### src/rtl/cmd_frame_pkg.sv
// Shared definitions for the command-frame controller: opcodes, FSM states,
// operand register addresses and the result byte-count helper.
package cmd_frame_pkg;

   // Opcodes, zero-extended to DATA_WIDTH before comparison.
   localparam logic [7:0] CMD_WR      = 8'hAA;
   localparam logic [7:0] CMD_RD      = 8'hBB;
   localparam logic [7:0] CMD_ALU_OP  = 8'hCC;
   localparam logic [7:0] CMD_ALU_NOP = 8'hDD;

   // Register-file locations that hold the ALU operands.
   localparam int REG_A = 0;
   localparam int REG_B = 1;

   typedef enum logic [3:0] {
      IDLE,
      WR_ADDR,
      WR_DATA,
      RD_ADDR,
      RD_WAIT,
      OP_A,
      OP_B,
      ALU_FUN_S,
      ALU_WAIT,
      TX_SEND
   } state_t;

   // Number of TX bytes needed to carry a result of out_w bits.
   function automatic int nbytes(input int out_w, input int data_w);
      return (out_w + data_w - 1) / data_w;
   endfunction

endpackage

### src/rtl/cmd_frame_ctrl_tx_byte_serializer.sv
// Sends a latched result to the TX FIFO one byte at a time, LSB first,
// stalling without loss while the FIFO reports full.
module tx_byte_serializer #(
   parameter int DATA_WIDTH = 8,
   parameter int MAX_BYTES  = 2,
   parameter int CNT_W      = 2
) (
   input  logic                            clk,
   input  logic                            rst,
   input  logic                            load,
   input  logic [MAX_BYTES*DATA_WIDTH-1:0] load_data,
   input  logic [CNT_W-1:0]                load_count,
   input  logic                            fifo_full,
   output logic [DATA_WIDTH-1:0]           tx_data,
   output logic                            tx_vld,
   output logic                            last
);

   logic [MAX_BYTES*DATA_WIDTH-1:0] shreg;
   logic [CNT_W-1:0]                remaining;

   // The strobe is gated by fifo_full in the same cycle, so a byte is only
   // offered when the FIFO can take it; the data word sits still until then.
   assign tx_vld  = (remaining != '0) && !fifo_full;
   assign tx_data = shreg[DATA_WIDTH-1:0];
   assign last    = tx_vld && (remaining == CNT_W'(1));

   // Load a new result, or shift out one byte each cycle the FIFO accepts it.
   always_ff @(posedge clk) begin
      // NOTE: sequential state uses non-blocking assignments so every register
      // updates from the same pre-edge values and simulation matches hardware.
      if (rst) begin
         shreg     <= '0;
         remaining <= '0;
      end else if (load) begin
         shreg     <= load_data;
         remaining <= load_count;
      end else if (tx_vld) begin
         shreg     <= shreg >> DATA_WIDTH;
         remaining <= remaining - 1'b1;
      end
   end

endmodule

### src/rtl/cmd_frame_ctrl.sv
// Command-frame controller: parses opcode frames from the RX byte stream,
// drives register-file writes/reads and ALU operations, and returns results
// to the TX FIFO. Adds inter-byte timeout, address checking and RX overrun.
module cmd_frame_ctrl
   import cmd_frame_pkg::*;
#(
   parameter int DATA_WIDTH     = 8,
   parameter int ADDR_WIDTH     = 4,
   parameter int OUT_WIDTH      = 16,
   parameter int TIMEOUT_CYCLES = 1024
) (
   input  logic                  CLK,
   input  logic                  RST,
   input  logic [DATA_WIDTH-1:0] RX_P_DATA,
   input  logic                  RX_D_VLD,
   input  logic [DATA_WIDTH-1:0] RdData,
   input  logic                  RdData_Valid,
   input  logic [OUT_WIDTH-1:0]  ALU_OUT,
   input  logic                  OUT_Valid,
   input  logic                  fifo_full,
   output logic [3:0]            ALU_FUN,
   output logic                  EN,
   output logic                  CLK_EN,
   output logic [ADDR_WIDTH-1:0] Address,
   output logic                  WrEn,
   output logic                  RdEn,
   output logic [DATA_WIDTH-1:0] WrData,
   output logic [DATA_WIDTH-1:0] TX_P_DATA,
   output logic                  TX_D_VLD,
   output logic                  clk_div_en,
   output logic                  frame_err,
   output logic                  rx_overrun
);

   localparam int NB    = nbytes(OUT_WIDTH, DATA_WIDTH);
   localparam int RES_W = NB * DATA_WIDTH;
   localparam int CW    = $clog2(NB + 1);
   localparam int TW    = $clog2(TIMEOUT_CYCLES + 1);

   localparam logic [DATA_WIDTH-1:0] OP_WR      = DATA_WIDTH'(CMD_WR);
   localparam logic [DATA_WIDTH-1:0] OP_RD      = DATA_WIDTH'(CMD_RD);
   localparam logic [DATA_WIDTH-1:0] OP_ALU     = DATA_WIDTH'(CMD_ALU_OP);
   localparam logic [DATA_WIDTH-1:0] OP_ALU_NOP = DATA_WIDTH'(CMD_ALU_NOP);
   localparam logic [TW-1:0]         TMO_LAST   = TW'(TIMEOUT_CYCLES - 1);

   state_t                state, state_nx;
   logic [TW-1:0]         tmo_cnt, tmo_nx;
   logic                  wr_en_nx, rd_en_nx, en_nx, clk_en_nx;
   logic                  frame_err_nx, overrun_nx;
   logic [ADDR_WIDTH-1:0] addr_nx;
   logic [DATA_WIDTH-1:0] wr_data_nx;
   logic [3:0]            alu_fun_nx;
   logic                  ser_load, ser_last;
   logic [RES_W-1:0]      ser_data;
   logic [CW-1:0]         ser_count;
   logic                  in_frame, waiting, progress, tmo_hit, addr_ok;

   // States collecting frame bytes, and states waiting on a read/ALU strobe.
   assign in_frame = (state == WR_ADDR) || (state == WR_DATA) || (state == RD_ADDR) ||
                     (state == OP_A) || (state == OP_B) || (state == ALU_FUN_S);
   assign waiting  = (state == RD_WAIT) || (state == ALU_WAIT);
   assign progress = (in_frame && RX_D_VLD) ||
                     ((state == RD_WAIT) && RdData_Valid) ||
                     ((state == ALU_WAIT) && OUT_Valid);
   assign tmo_hit  = (in_frame || waiting) && !progress && (tmo_cnt == TMO_LAST);
   assign addr_ok  = (RX_P_DATA >> ADDR_WIDTH) == '0;

   // Next-state and next-output decode for the frame parser.
   always_comb begin
      // NOTE: every signal written here gets a default first, so no path can
      // leave one unassigned and infer a latch.
      state_nx     = state;
      tmo_nx       = (in_frame || waiting) ? tmo_cnt + 1'b1 : '0;
      wr_en_nx     = 1'b0;
      rd_en_nx     = 1'b0;
      en_nx        = 1'b0;
      clk_en_nx    = CLK_EN;
      frame_err_nx = 1'b0;
      overrun_nx   = 1'b0;
      addr_nx      = Address;
      wr_data_nx   = WrData;
      alu_fun_nx   = ALU_FUN;
      ser_load     = 1'b0;
      ser_data     = '0;
      ser_count    = '0;

      if (tmo_hit) begin
         state_nx     = IDLE;
         tmo_nx       = '0;
         frame_err_nx = 1'b1;
         clk_en_nx    = 1'b0;
      end else begin
         if (progress) tmo_nx = '0;
         unique case (state)
            IDLE: begin
               if (RX_D_VLD) begin
                  if      (RX_P_DATA == OP_WR)      state_nx = WR_ADDR;
                  else if (RX_P_DATA == OP_RD)      state_nx = RD_ADDR;
                  else if (RX_P_DATA == OP_ALU)     state_nx = OP_A;
                  else if (RX_P_DATA == OP_ALU_NOP) state_nx = ALU_FUN_S;
                  else                              frame_err_nx = 1'b1;
               end
            end
            WR_ADDR, RD_ADDR: begin
               if (RX_D_VLD) begin
                  if (addr_ok) begin
                     addr_nx  = RX_P_DATA[ADDR_WIDTH-1:0];
                     rd_en_nx = (state == RD_ADDR);
                     state_nx = (state == RD_ADDR) ? RD_WAIT : WR_DATA;
                  end else begin
                     frame_err_nx = 1'b1;
                     state_nx     = IDLE;
                  end
               end
            end
            WR_DATA: begin
               if (RX_D_VLD) begin
                  wr_en_nx   = 1'b1;
                  wr_data_nx = RX_P_DATA;
                  state_nx   = IDLE;
               end
            end
            OP_A, OP_B: begin
               if (RX_D_VLD) begin
                  wr_en_nx   = 1'b1;
                  wr_data_nx = RX_P_DATA;
                  addr_nx    = (state == OP_A) ? ADDR_WIDTH'(REG_A) : ADDR_WIDTH'(REG_B);
                  state_nx   = (state == OP_A) ? OP_B : ALU_FUN_S;
               end
            end
            ALU_FUN_S: begin
               if (RX_D_VLD) begin
                  alu_fun_nx = RX_P_DATA[3:0];
                  en_nx      = 1'b1;
                  clk_en_nx  = 1'b1;
                  state_nx   = ALU_WAIT;
               end
            end
            RD_WAIT: begin
               overrun_nx = RX_D_VLD;
               if (RdData_Valid) begin
                  ser_load  = 1'b1;
                  ser_data  = RES_W'(RdData);
                  ser_count = CW'(1);
                  state_nx  = TX_SEND;
               end
            end
            ALU_WAIT: begin
               overrun_nx = RX_D_VLD;
               if (OUT_Valid) begin
                  ser_load  = 1'b1;
                  ser_data  = RES_W'(ALU_OUT);
                  ser_count = CW'(NB);
                  clk_en_nx = 1'b0;
                  state_nx  = TX_SEND;
               end
            end
            TX_SEND: begin
               overrun_nx = RX_D_VLD;
               if (ser_last) state_nx = IDLE;
            end
            default: state_nx = IDLE;
         endcase
      end
   end

   // State, timeout counter and registered outputs.
   always_ff @(posedge CLK) begin
      if (RST) begin
         state      <= IDLE;
         tmo_cnt    <= '0;
         WrEn       <= 1'b0;
         RdEn       <= 1'b0;
         EN         <= 1'b0;
         CLK_EN     <= 1'b0;
         frame_err  <= 1'b0;
         rx_overrun <= 1'b0;
         Address    <= '0;
         WrData     <= '0;
         ALU_FUN    <= '0;
         clk_div_en <= 1'b0;
      end else begin
         state      <= state_nx;
         tmo_cnt    <= tmo_nx;
         WrEn       <= wr_en_nx;
         RdEn       <= rd_en_nx;
         EN         <= en_nx;
         CLK_EN     <= clk_en_nx;
         frame_err  <= frame_err_nx;
         rx_overrun <= overrun_nx;
         Address    <= addr_nx;
         WrData     <= wr_data_nx;
         ALU_FUN    <= alu_fun_nx;
         clk_div_en <= 1'b1;
      end
   end

   tx_byte_serializer #(
      .DATA_WIDTH (DATA_WIDTH),
      .MAX_BYTES  (NB),
      .CNT_W      (CW)
   ) u_ser (
      .clk        (CLK),
      .rst        (RST),
      .load       (ser_load),
      .load_data  (ser_data),
      .load_count (ser_count),
      .fifo_full  (fifo_full),
      .tx_data    (TX_P_DATA),
      .tx_vld     (TX_D_VLD),
      .last       (ser_last)
   );

endmodule

### config.mk
export PLATFORM = ihp-sg13g2
export DESIGN_NAME = cmd_frame_ctrl
export DESIGN_NICKNAME = d
export VERILOG_FILES = /design/src/rtl/cmd_frame_pkg.sv /design/src/rtl/cmd_frame_ctrl_tx_byte_serializer.sv /design/src/rtl/cmd_frame_ctrl.sv
export SDC_FILE = /design/constraint.sdc
export NUM_CORES = 1
export LEC_CHECK = 0
export BUFFER_PORTS_ARGS = -buffer_cell sg13g2_buf_2
export CORE_ASPECT_RATIO = 1.25
export CORE_UTILIZATION = 55
export CTS_BUF_LIST = sg13g2_buf_8
export DETAILED_ROUTE_END_ITERATION = 10
export GPL_ROUTABILITY_DRIVEN = 0
export PLACE_DENSITY = 0.86
export SYNTH_ARGS = -nofsm -noshare
export SYNTH_HDL_FRONTEND = slang
export SYNTH_SLANG_ARGS = --single-unit
### constraint.sdc
create_clock -name CLK -period 3.2 [get_ports CLK]
set_clock_uncertainty 0.15 [all_clocks]
set_input_delay 0.48 -clock CLK [delete_from_list [all_inputs] [get_ports CLK]]
set_output_delay 0.48 -clock CLK [all_outputs]
set_load 0.02 [all_outputs]
==> flow_summary_export.csv, run 1 <==
group,metric,value,unit
final_layout,final_util,69.3,%
timing,drv_fanout,0,
clock_network,clkLatencyLatePin,0.17,ns
timing,drv_slew,0,
power_and_ir_drop,p_per_area,298,mW/mm^2
clock_network,hold_buffers,0,
setup_path,crit_fanout,8,
place,dpl_worst_slack,1.49,ns
timing,setup_viol,0,
detailed_routing,antenna_left,0,
synthesis,synth_seq_cells,56,
final_layout,fin_nets,496,
synthesis,ys_types,33,
grt,first_global_vias,2706,
detailed_routing,drt-initial-drc-count,210,
setup_path,end_kind,"flip-flop",
min_path,holdPathStages,2,
setup_path,crit_family,"simple AND/OR/NAND/NOR gates",
setup_path,rr_worst_depth,7,
final_layout,fill_cells,431,
setup_path,crit_path_start_kind,"flip-flop",
detailed_routing,avgRoutedWirePerCell,22.2,um
place,placedCellCount,447,
floorplan,rows,28,
synthesis,yosysTopAreaCellShare,52.0,%
final_layout,insertedDiodeCount,0,
grt,grtUsageTotal,8.09,%
floorplan,die_area,0.0177,sq mm
clock_network,clkTransAtPathRegs,0.03,ns
min_path,worst_hold_path_type,"reg2reg",
place,numPortBuffers,69,
grt,grt_overflow,0,
setup_path,path_buf_inv,1,
synthesis,ys_seq_area_share,52.0,%
floorplan,die_w,123,um
setup_path,r2r_slack,1.55,ns
job,drv_cap,0,
synthesis,ys.flop_type,"dfrbpq_1",
detailed_routing,vias,2635,
floorplan,core_area,0.00925,sq mm
grt,antenna_found_initial,0,
synthesis,avgSynthCellArea,16.0,sq um
setup_path,r2r_start,"state[1]",
detailed_routing,dr.pass1.iters,4,
clock_network,numCtsBuffers,9,
timing,worst-slew-pin-transition,0.330,ns
detailed_routing,drc,0,
setup_path,cp.required,3.10,ns
clock_network,cts_tree,"built",
timing,setup_tns,0,ns
grt,grt_max_degree,9,
synthesis,synth.most_common_cell,"dfrbpq_1",
setup_path,reg2reg_to,"tmo_cnt[4]",
min_path,min_to,"tmo_cnt[10]",
clock_network,post_cts_resized,0,
detailed_routing,wirelength,10100,um
clock_network,clkSinkCount,56,
synthesis,synth_top_area_cell,"dfrbpq_1",
timing,setup_slack,1.55,ns
clock_network,h-tree-depth,3,
floorplan,die_y,145,um
timing,rsz0062_at_grt,"false",
detailed_routing,viasPerCell,5.78,
floorplan,start_util,57.1,%
min_path,hold_start,"tmo_cnt[10]",
timing,relSlewSlack,86.8,%
power_and_ir_drop,ir_drop,2.01,mV
final_layout,final-seq-area,0.00274,sq mm
setup_path,cp_slowest_stage_delay,0.27,ns
floorplan,io_pins,70,
clock_network,postCtsSetupBuffers,0,
timing,final-hold-violation-count,0,
synthesis,synth_warnings,1,
power_and_ir_drop,leakagePower,0.215,uW
synthesis,postSynthCellCount,330,
final_layout,drive_gt1_share,18.9,%
setup_path,critPathSlowestCell,"nand3_1",
setup_path,path_cells,"nor2_2 -> buf_1 -> mux2_1 -> o21ai_1 -> nand3_1 -> or2_1 -> nor2_1",
final_layout,multi_input_comb_area,0.00223,sq mm
floorplan,tap_cells,0,
timing,timing.final.crit_period,1.65,ns
status,status,"complete, no violations",
setup_path,critical_path_arrival,1.55,ns
timing,post-route-period-util,51.6,%
synthesis,syn_area,0.00528,sq mm
setup_path,critPathKind,"reg2reg",
timing,fmax,0.606,GHz
final_layout,final_cells,456,
final_layout,area_growth,21.5,%
grt,grt_pass1_wl,16200,um
synthesis,synth_area_leaders,"dfrbpq_1 (52%), nor2_1 (6.1%), o21ai_1 (6.0%)",
place,dp_hpwl,8260,um
clock_network,cts-root-buf,"buf_8",
clock_network,cts.path.max_buffers,2,
synthesis,netlist_top_cells_count,"dfrbpq_1 (56), nor2_1 (44), o21ai_1 (35)",
-- cell usage in the layout (no fill, tap or decap), drive strengths merged --
cell / Yosys / layout
and3: 2 / 2
nand2b: 4 / 4
a221oi: 2 / 2
dfrbpq: 56 / 56
nand2: 32 / 32
nand4: 3 / 3
or2: 3 / 3
o21ai: 35 / 35
nand3: 5 / 5
buf: 27 / 98
nand3b: 1 / 1
and2: 3 / 3
xnor2: 5 / 5
a22oi: 23 / 23
a21o: 4 / 4
and4: 5 / 5
nor2b: 22 / 22
nor2: 48 / 48
inv: 9 / 9
nor3: 5 / 5
mux2: 1 / 1
a21oi: 24 / 24
or3: 1 / 1
xor2: 5 / 5
nor4: 4 / 4
tiehi: 1 / 56
-- power by group --
group | internal, uW | total, uW | switching, uW
registers | 1060 | 1100 | 35.6
logic | 176 | 457 | 281
clock network | 207 | 359 | 152
total | 1440 | 1910 | 468
-- per-stage QoR --
stage / hold slack [ns] / cell area (sq um) / power, uW
2_1_floorplan: 0.110 / 5680 / 1440
3_3_place_gp: 0.118 / 6200 / 1540
3_5_place_dp: 0.131 / 6200 / 1560
4_1_cts: 0.140 / 6410 / 1920
5_1_grt: 0.165 / 6410 / 2000
6_report: 0.138 / 6410 / 1910
-- layout make-up --
cell class / count / share of cell area (%)
clock buffers: 9 / 3.31
inverters: 9 / 0.764
tie cells: 56 / 6.34
flip-flops and latches: 56 / 42.8
multi-input cells: 237 / 34.8
repair buffers: 89 / 12.0
-- cells by family after synthesis --
logic type	Yosys count	synth area share (%)
AOI/OAI and AO/OA	88	16.5
xor gates and xnor gates	10	2.75
buffers and inverters	36	5.67
DFF	56	52.0
muxes	1	0.344
other	1	0.138
and+or+nand+nor	138	22.6
-- per-layer routing --
metal	up-vias	track usage [%]	wire, um
Metal5	-	0	0
Metal4	0	0.366	525
Metal3	84	11.6	4200
Metal2	1184	21.7	5380
Metal1	1367	-	-
-- state kept, by name, indices dropped and copies added, names as in the netlist, 2 cells and up --
register         flops
ALU_FUN              4
tmo_cnt             11
state                4
u_ser.remaining      2
Address              4
u_ser.shreg         16
WrData               8
-- how the worst max path moves through the flow --
stage	from	end	slack [ns]	cells after the start
after floorplan	RX_D_VLD	tmo_cnt[3]	1.72	7
after global placement	RX_P_DATA[4]	Address[0]	1.54	6
after detailed placement	RX_P_DATA[4]	Address[0]	1.49	6
after CTS	state[1]	tmo_cnt[4]	1.56	7
after global routing	state[1]	tmo_cnt[2]	1.42	7
final	state[1]	tmo_cnt[4]	1.55	7
-- worst register-to-register path: stages, from the launching register on --
cell      delay (ns)
dfrbpq_1        0.22
nor2_2          0.09
buf_1           0.17
mux2_1          0.20
o21ai_1         0.11
nand3_1         0.27
or2_1           0.23
nor2_1          0.08
Note: power is estimated with default switching activity, not from simulation.
==> run 2, diff against run 1 <==
Clock period 3.2 ns to 1.6 ns, I/O delays scaled along.
==> run 2 against run 1 <==
Net effect:
- register-to-register slack worse by 1.4 ns
- sequential power rose by 100%
- worst hold slack lost 0.034 ns
- count of clock-buffer cells in the layout stayed put
- total power rose by 100%
- first-iteration DRC count is 22% lower
- cell area up 0.68%
- combinational power rose by 100%
- via count fell by 0.87%
- flip-flop and latch count unchanged
- die area unchanged
- core utilization rose by 0.47 points
- critical endpoint is now state[2]
- largest cell class unchanged
==> flow_summary_export.csv, run 2 (synthesis results as in run 1) <==
group,metric,value,unit
grt,first_global_vias,2544,
clock_network,clkSinkCount,56,
timing,setup_tns,0,ns
final_layout,insertedDiodeCount,0,
setup_path,critPathKind,"reg2reg",
timing,worst-slew-pin-transition,0.366,ns
timing,setup_viol,0,
setup_path,cp.required,1.46,ns
final_layout,final-seq-area,0.00274,sq mm
setup_path,end_kind,"flip-flop",
grt,antenna_found_initial,0,
floorplan,die_y,145,um
setup_path,crit_path_start_kind,"flip-flop",
final_layout,largest_register,"u_ser.shreg",
floorplan,core_area,0.00925,sq mm
detailed_routing,wl_metal2,5620,um
detailed_routing,drt-initial-drc-count,164,
detailed_routing,vias,2612,
grt,grt_max_degree,9,
timing,rsz0062_at_grt,"false",
floorplan,tap_cells,0,
setup_path,critPathSlowestCell,"dfrbpq_1",
detailed_routing,wl_metal4,488,um
floorplan,die_area,0.0177,sq mm
detailed_routing,dr.pass1.iters,4,
final_layout,fin_nets,501,
grt,grtUsageTotal,7.99,%
job,drv_cap,0,
clock_network,clkLatencyLatePin,0.17,ns
final_layout,drive_gt1_share,19.3,%
setup_path,crit_fanout,8,
grt,grt_pass1_wl,16100,um
setup_path,crit_family,"simple AND/OR/NAND/NOR gates",
detailed_routing,metal3WireLength,4090,um
detailed_routing,drc,0,
timing,drv_slew,0,
timing,drv_fanout,0,
setup_path,cp_slowest_stage_delay,0.26,ns
power_and_ir_drop,leakagePower,0.208,uW
clock_network,cts_tree,"built",
status,status,"complete, no violations",
clock_network,clkTransAtPathRegs,0.03,ns
final_layout,final_cell_mix,"buf_2 (71), dfrbpq_1 (56), tiehi (56), nor2_1 (44), o21ai_1 (35)",
final_layout,fill_cells,447,
setup_path,path_buf_inv,0,
clock_network,h-tree-depth,3,
setup_path,critical_path_arrival,1.35,ns
final_layout,largest_register_ffs,16,
clock_network,cts.path.max_buffers,2,
timing,fmax,0.675,GHz
power_and_ir_drop,p_per_area,595,mW/mm^2
timing,final-hold-violation-count,0,
min_path,worst_hold_path_type,"in2reg",
clock_network,hold_buffers,0,
timing,relSlewSlack,85.4,%
final_layout,layout_commonest_cell,"buf_2",
final_layout,multi_input_comb_area,0.00223,sq mm
clock_network,cts-root-buf,"buf_8",
detailed_routing,antenna_left,0,
grt,grt_overflow,0,
detailed_routing,avgRoutedWirePerCell,22.2,um
floorplan,io_pins,70,
final_layout,area_growth,22.3,%
detailed_routing,viasPerCell,5.67,
place,numPortBuffers,69,
final_layout,largestRegisters,"u_ser.shreg: 16 flops, tmo_cnt: 11 flops, WrData: 8 flops",
detailed_routing,wirelength,10200,um
place,dpl_worst_slack,0.136,ns
timing,post-route-period-util,92.5,%
floorplan,start_util,57.1,%
setup_path,path_cells,"nor2b_2 -> a22oi_1 -> nand2b_1 -> and2_1 -> a21o_1 -> a221oi_1",
timing,setup_slack,0.119,ns
timing,timing.final.crit_period,1.48,ns
power_and_ir_drop,ir_drop,5.77,mV
clock_network,numCtsBuffers,9,
floorplan,rows,28,
floorplan,die_w,123,um
place,dp_hpwl,8370,um
run 2: worst reg2reg max path: stages (launching register included):
cell and delay (ns):
dfrbpq_1 0.26, nor2b_2 0.21, a22oi_1 0.11, nand2b_1 0.14, and2_1 0.11, a21o_1 0.20, a221oi_1 0.15
run 2: final timing paths:
check             slack (ns)        start     endpoint  cells after the start
setup / recovery        0.12     state[2]     state[2]                      6
hold / removal          0.10          RST   ALU_FUN[3]                      2
setup reg to reg        0.12     state[2]     state[2]                      6
hold reg to reg         0.13  tmo_cnt[10]  tmo_cnt[10]                      2
run 2: per-layer routing:
layer,GRT usage (%),up-vias,part of all wire [%]
Metal2,22.7,1161,55
Metal5,0,-,0.23
Metal4,0,2,4.8
Metal3,10.8,71,40
Metal1,-,1378,-
run 2: cell type report:
type / count / share of cell area (%)
sequential: 56 / 42.5
multi-input combinational: 237 / 34.6
timing repair buffer: 94 / 12.6
tie: 56 / 6.30
clock buffer: 9 / 3.29
inverter: 9 / 0.759
run 2: report_power, final:
group	total, uW	internal [uW]	switching (uW)
combinational	912	363	550
clock	721	414	307
sequential	2200	2120	81.9
total	3840	2900	938
run 2: timing repair:
action | in CTS | in global routing
hold endpoints to repair | 0 | 0
endpoints found under the setup margin | 0 | 1
setup buffers | 0 | 0
resized for setup | 0 | 1
run 2: metrics by stage:
stage | cells | utilization [%] | cell area (sq um) | power [uW] | hold slack [ns]
after CTS | 461 | 69.8 | 6450 | 3850 | 0.0910
after global placement | 452 | 67.5 | 6240 | 3100 | 0.120
after detailed placement | 452 | 67.5 | 6240 | 3120 | 0.123
final | 461 | 69.8 | 6450 | 3840 | 0.104
after floorplan | 385 | - | 5680 | 2880 | 0.110
after global routing | 461 | 69.8 | 6450 | 4020 | 0.0987
==> run 3, diff against run 2 <==
Settings changed: ABC_CLOCK_PERIOD_IN_PS from default to 1600, CORE_ASPECT_RATIO 1.25 to default, GPL_TIMING_DRIVEN from default to 0.
==> run 3 against run 2 <==
Net effect:
- via count is 5.4% higher
- final cell count rose by 6.1%
- routed wire length grew 7.3%
==> flow_summary_export.csv, run 3 (synthesis results as in run 1) <==
group,metric,value,unit
timing,setup_slack,0.0440,ns
clock_network,hold_buffers,0,
setup_path,crit_fanout,8,
detailed_routing,dr.pass1.iters,4,
grt,grt_pass1_wl,16600,um
detailed_routing,drt-initial-drc-count,159,
place,postPlaceCellArea,0.00642,sq mm
final_layout,layout_commonest_cell,"buf_2",
floorplan,rows,25,
power_and_ir_drop,p_per_area,594,mW/mm^2
setup_path,path_common_cell,"buf_8",
floorplan,die_area,0.0177,sq mm
setup_path,critPathKind,"reg2reg",
final_layout,insertedDiodeCount,0,
final_layout,largestRegisters,"u_ser.shreg: 16 flops, tmo_cnt: 11 flops, WrData: 8 flops",
grt,grt_overflow,0,
grt,antenna_found_initial,0,
detailed_routing,vias,2753,
floorplan,die_w,133,um
final_layout,largest_register_ffs,16,
grt,grtUsageTotal,8.32,%
status,status,"complete, no violations",
final_layout,drive_gt1_share,23.3,%
timing,timing.final.crit_period,1.56,ns
floorplan,die_y,133,um
clock_network,cts_tree,"built",
final_layout,largest_register,"u_ser.shreg",
detailed_routing,viasPerCell,5.63,
power_and_ir_drop,leakagePower,0.186,uW
timing,drv_fanout,0,
timing,fmax,0.643,GHz
place,dp_hpwl,8220,um
timing,post-route-period-util,97.3,%
setup_path,critical_path_arrival,1.46,ns
timing,relSlewSlack,86.3,%
timing,setup_viol,0,
timing,final-hold-violation-count,0,
setup_path,path_cells,"buf_8 -> buf_4 -> nor2_2 -> buf_8 -> mux2_1 -> o21ai_1 -> nand3_1 -> buf_2 -> or2_2 -> nor2_1",
timing,drv_slew,0,
grt,first_global_vias,2717,
clock_network,numCtsBuffers,9,
final_layout,area_growth,29.5,%
grt,grt_max_degree,9,
setup_path,cp_slowest_stage_delay,0.18,ns
place,numPortBuffers,67,
final_layout,fin_nets,529,
place,dpl_worst_slack,-0.230,ns
floorplan,tap_cells,0,
clock_network,cts-root-buf,"buf_8",
floorplan,core_area,0.00921,sq mm
timing,rsz0062_at_grt,"true",
floorplan,io_pins,70,
job,drv_cap,0,
power_and_ir_drop,ir_drop,9.57,mV
floorplan,start_util,57.3,%
setup_path,critPathSlowestCell,"dfrbpq_1",
clock_network,clkTransAtPathRegs,0.03,ns
timing,worst-slew-pin-transition,0.344,ns
detailed_routing,antenna_left,0,
final_layout,final_cell_mix,"buf_2 (76), tiehi (56), dfrbpq_1 (54), nor2_1 (40)",
clock_network,clkLatencyLatePin,0.18,ns
clock_network,h-tree-depth,3,
final_layout,final_area,0.00683,sq mm
detailed_routing,drc,0,
setup_path,cp.required,1.50,ns
detailed_routing,wirelength,11000,um
setup_path,end_kind,"flip-flop",
clock_network,cts.path.max_buffers,2,
clock_network,clkSinkCount,56,
detailed_routing,avgRoutedWirePerCell,22.4,um
min_path,worst_hold_path_type,"in2reg",
setup_path,crit_path_start_kind,"flip-flop",
## run 3: cell count changes in the layout (fill, tap and decap cells not counted), moves of 2 or more
cell / previous run / this run
buf_1: 23 / 35
buf_2: 71 / 76
buf_4: 0 / 5
buf_8: 9 / 15
dfrbpq_1: 56 / 54
dfrbpq_2: 0 / 2
nor2_1: 44 / 40
nor2_2: 4 / 8
## run 3: metrics by stage
stage | total power, uW | setup TNS, ns | utilization (%) | instances | hold slack [ns]
final | 4060 | 0 | 74.2 | 489 | 0.0975
after global routing | 4230 | -0.415 | 74.2 | 489 | 0.0921
after CTS | 3960 | 0 | 72.5 | 482 | 0.0977
after detailed placement | 3190 | -2.71 | 69.8 | 471 | 0.132
after global placement | 3130 | 0 | 68.3 | 452 | 0.117
after floorplan | 2880 | 0 | - | 385 | 0.110
## run 3: final timing paths
path	slack, ns	startpoint	cells past startpoint	end
worst min-delay path	0.1	RST	2	WrData[5]
worst min register to register	0.14	tmo_cnt[10]	2	tmo_cnt[10]
worst max register to register	0.04	state[1]	10	tmo_cnt[3]
worst max-delay path	0.04	state[1]	10	tmo_cnt[3]
## run 3: layout make-up
type	instances	area, sq um
Fill cell	430	2380
Tie cell	56	406
Inverter	9	49.0
Buffer	27	259
Clock buffer	9	212
Sequential cell	56	2750
Timing Repair Buffer	95	898
Multi-Input combinational cell	237	2260
## run 3: what timing repair did
action / CTS / global route
gates resized for setup: 9 / 22
pin swaps: 2 / 8
setup buffers: 2 / 7
hold endpoints to repair: 0 / 0
endpoints found under the setup margin: 30 / 37
## run 3: worst max-delay path: cells and delay by family (launching register included)
family	cells	cell delay (ns)
compound gates	1	0.12
buf+inv	4	0.37
flops	1	0.18
mux	1	0.16
simple gates	4	0.45
## run 3: metal layers
metal / vias up / routed length [um] / GRT usage (%)
Metal1: 1436 / - / -
Metal2: 1222 / 5880 / 21.2
Metal3: 91 / 4620 / 13.0
Metal4: 4 / 446 / 0.107
Metal5: - / 20 / 0
## run 3: report_power, final
group / total [uW] / switching, uW / internal (uW)
combinational: 1150 / 641 / 510
sequential: 2190 / 61.7 / 2120
clock: 724 / 310 / 414
total: 4060 / 1010 / 3050
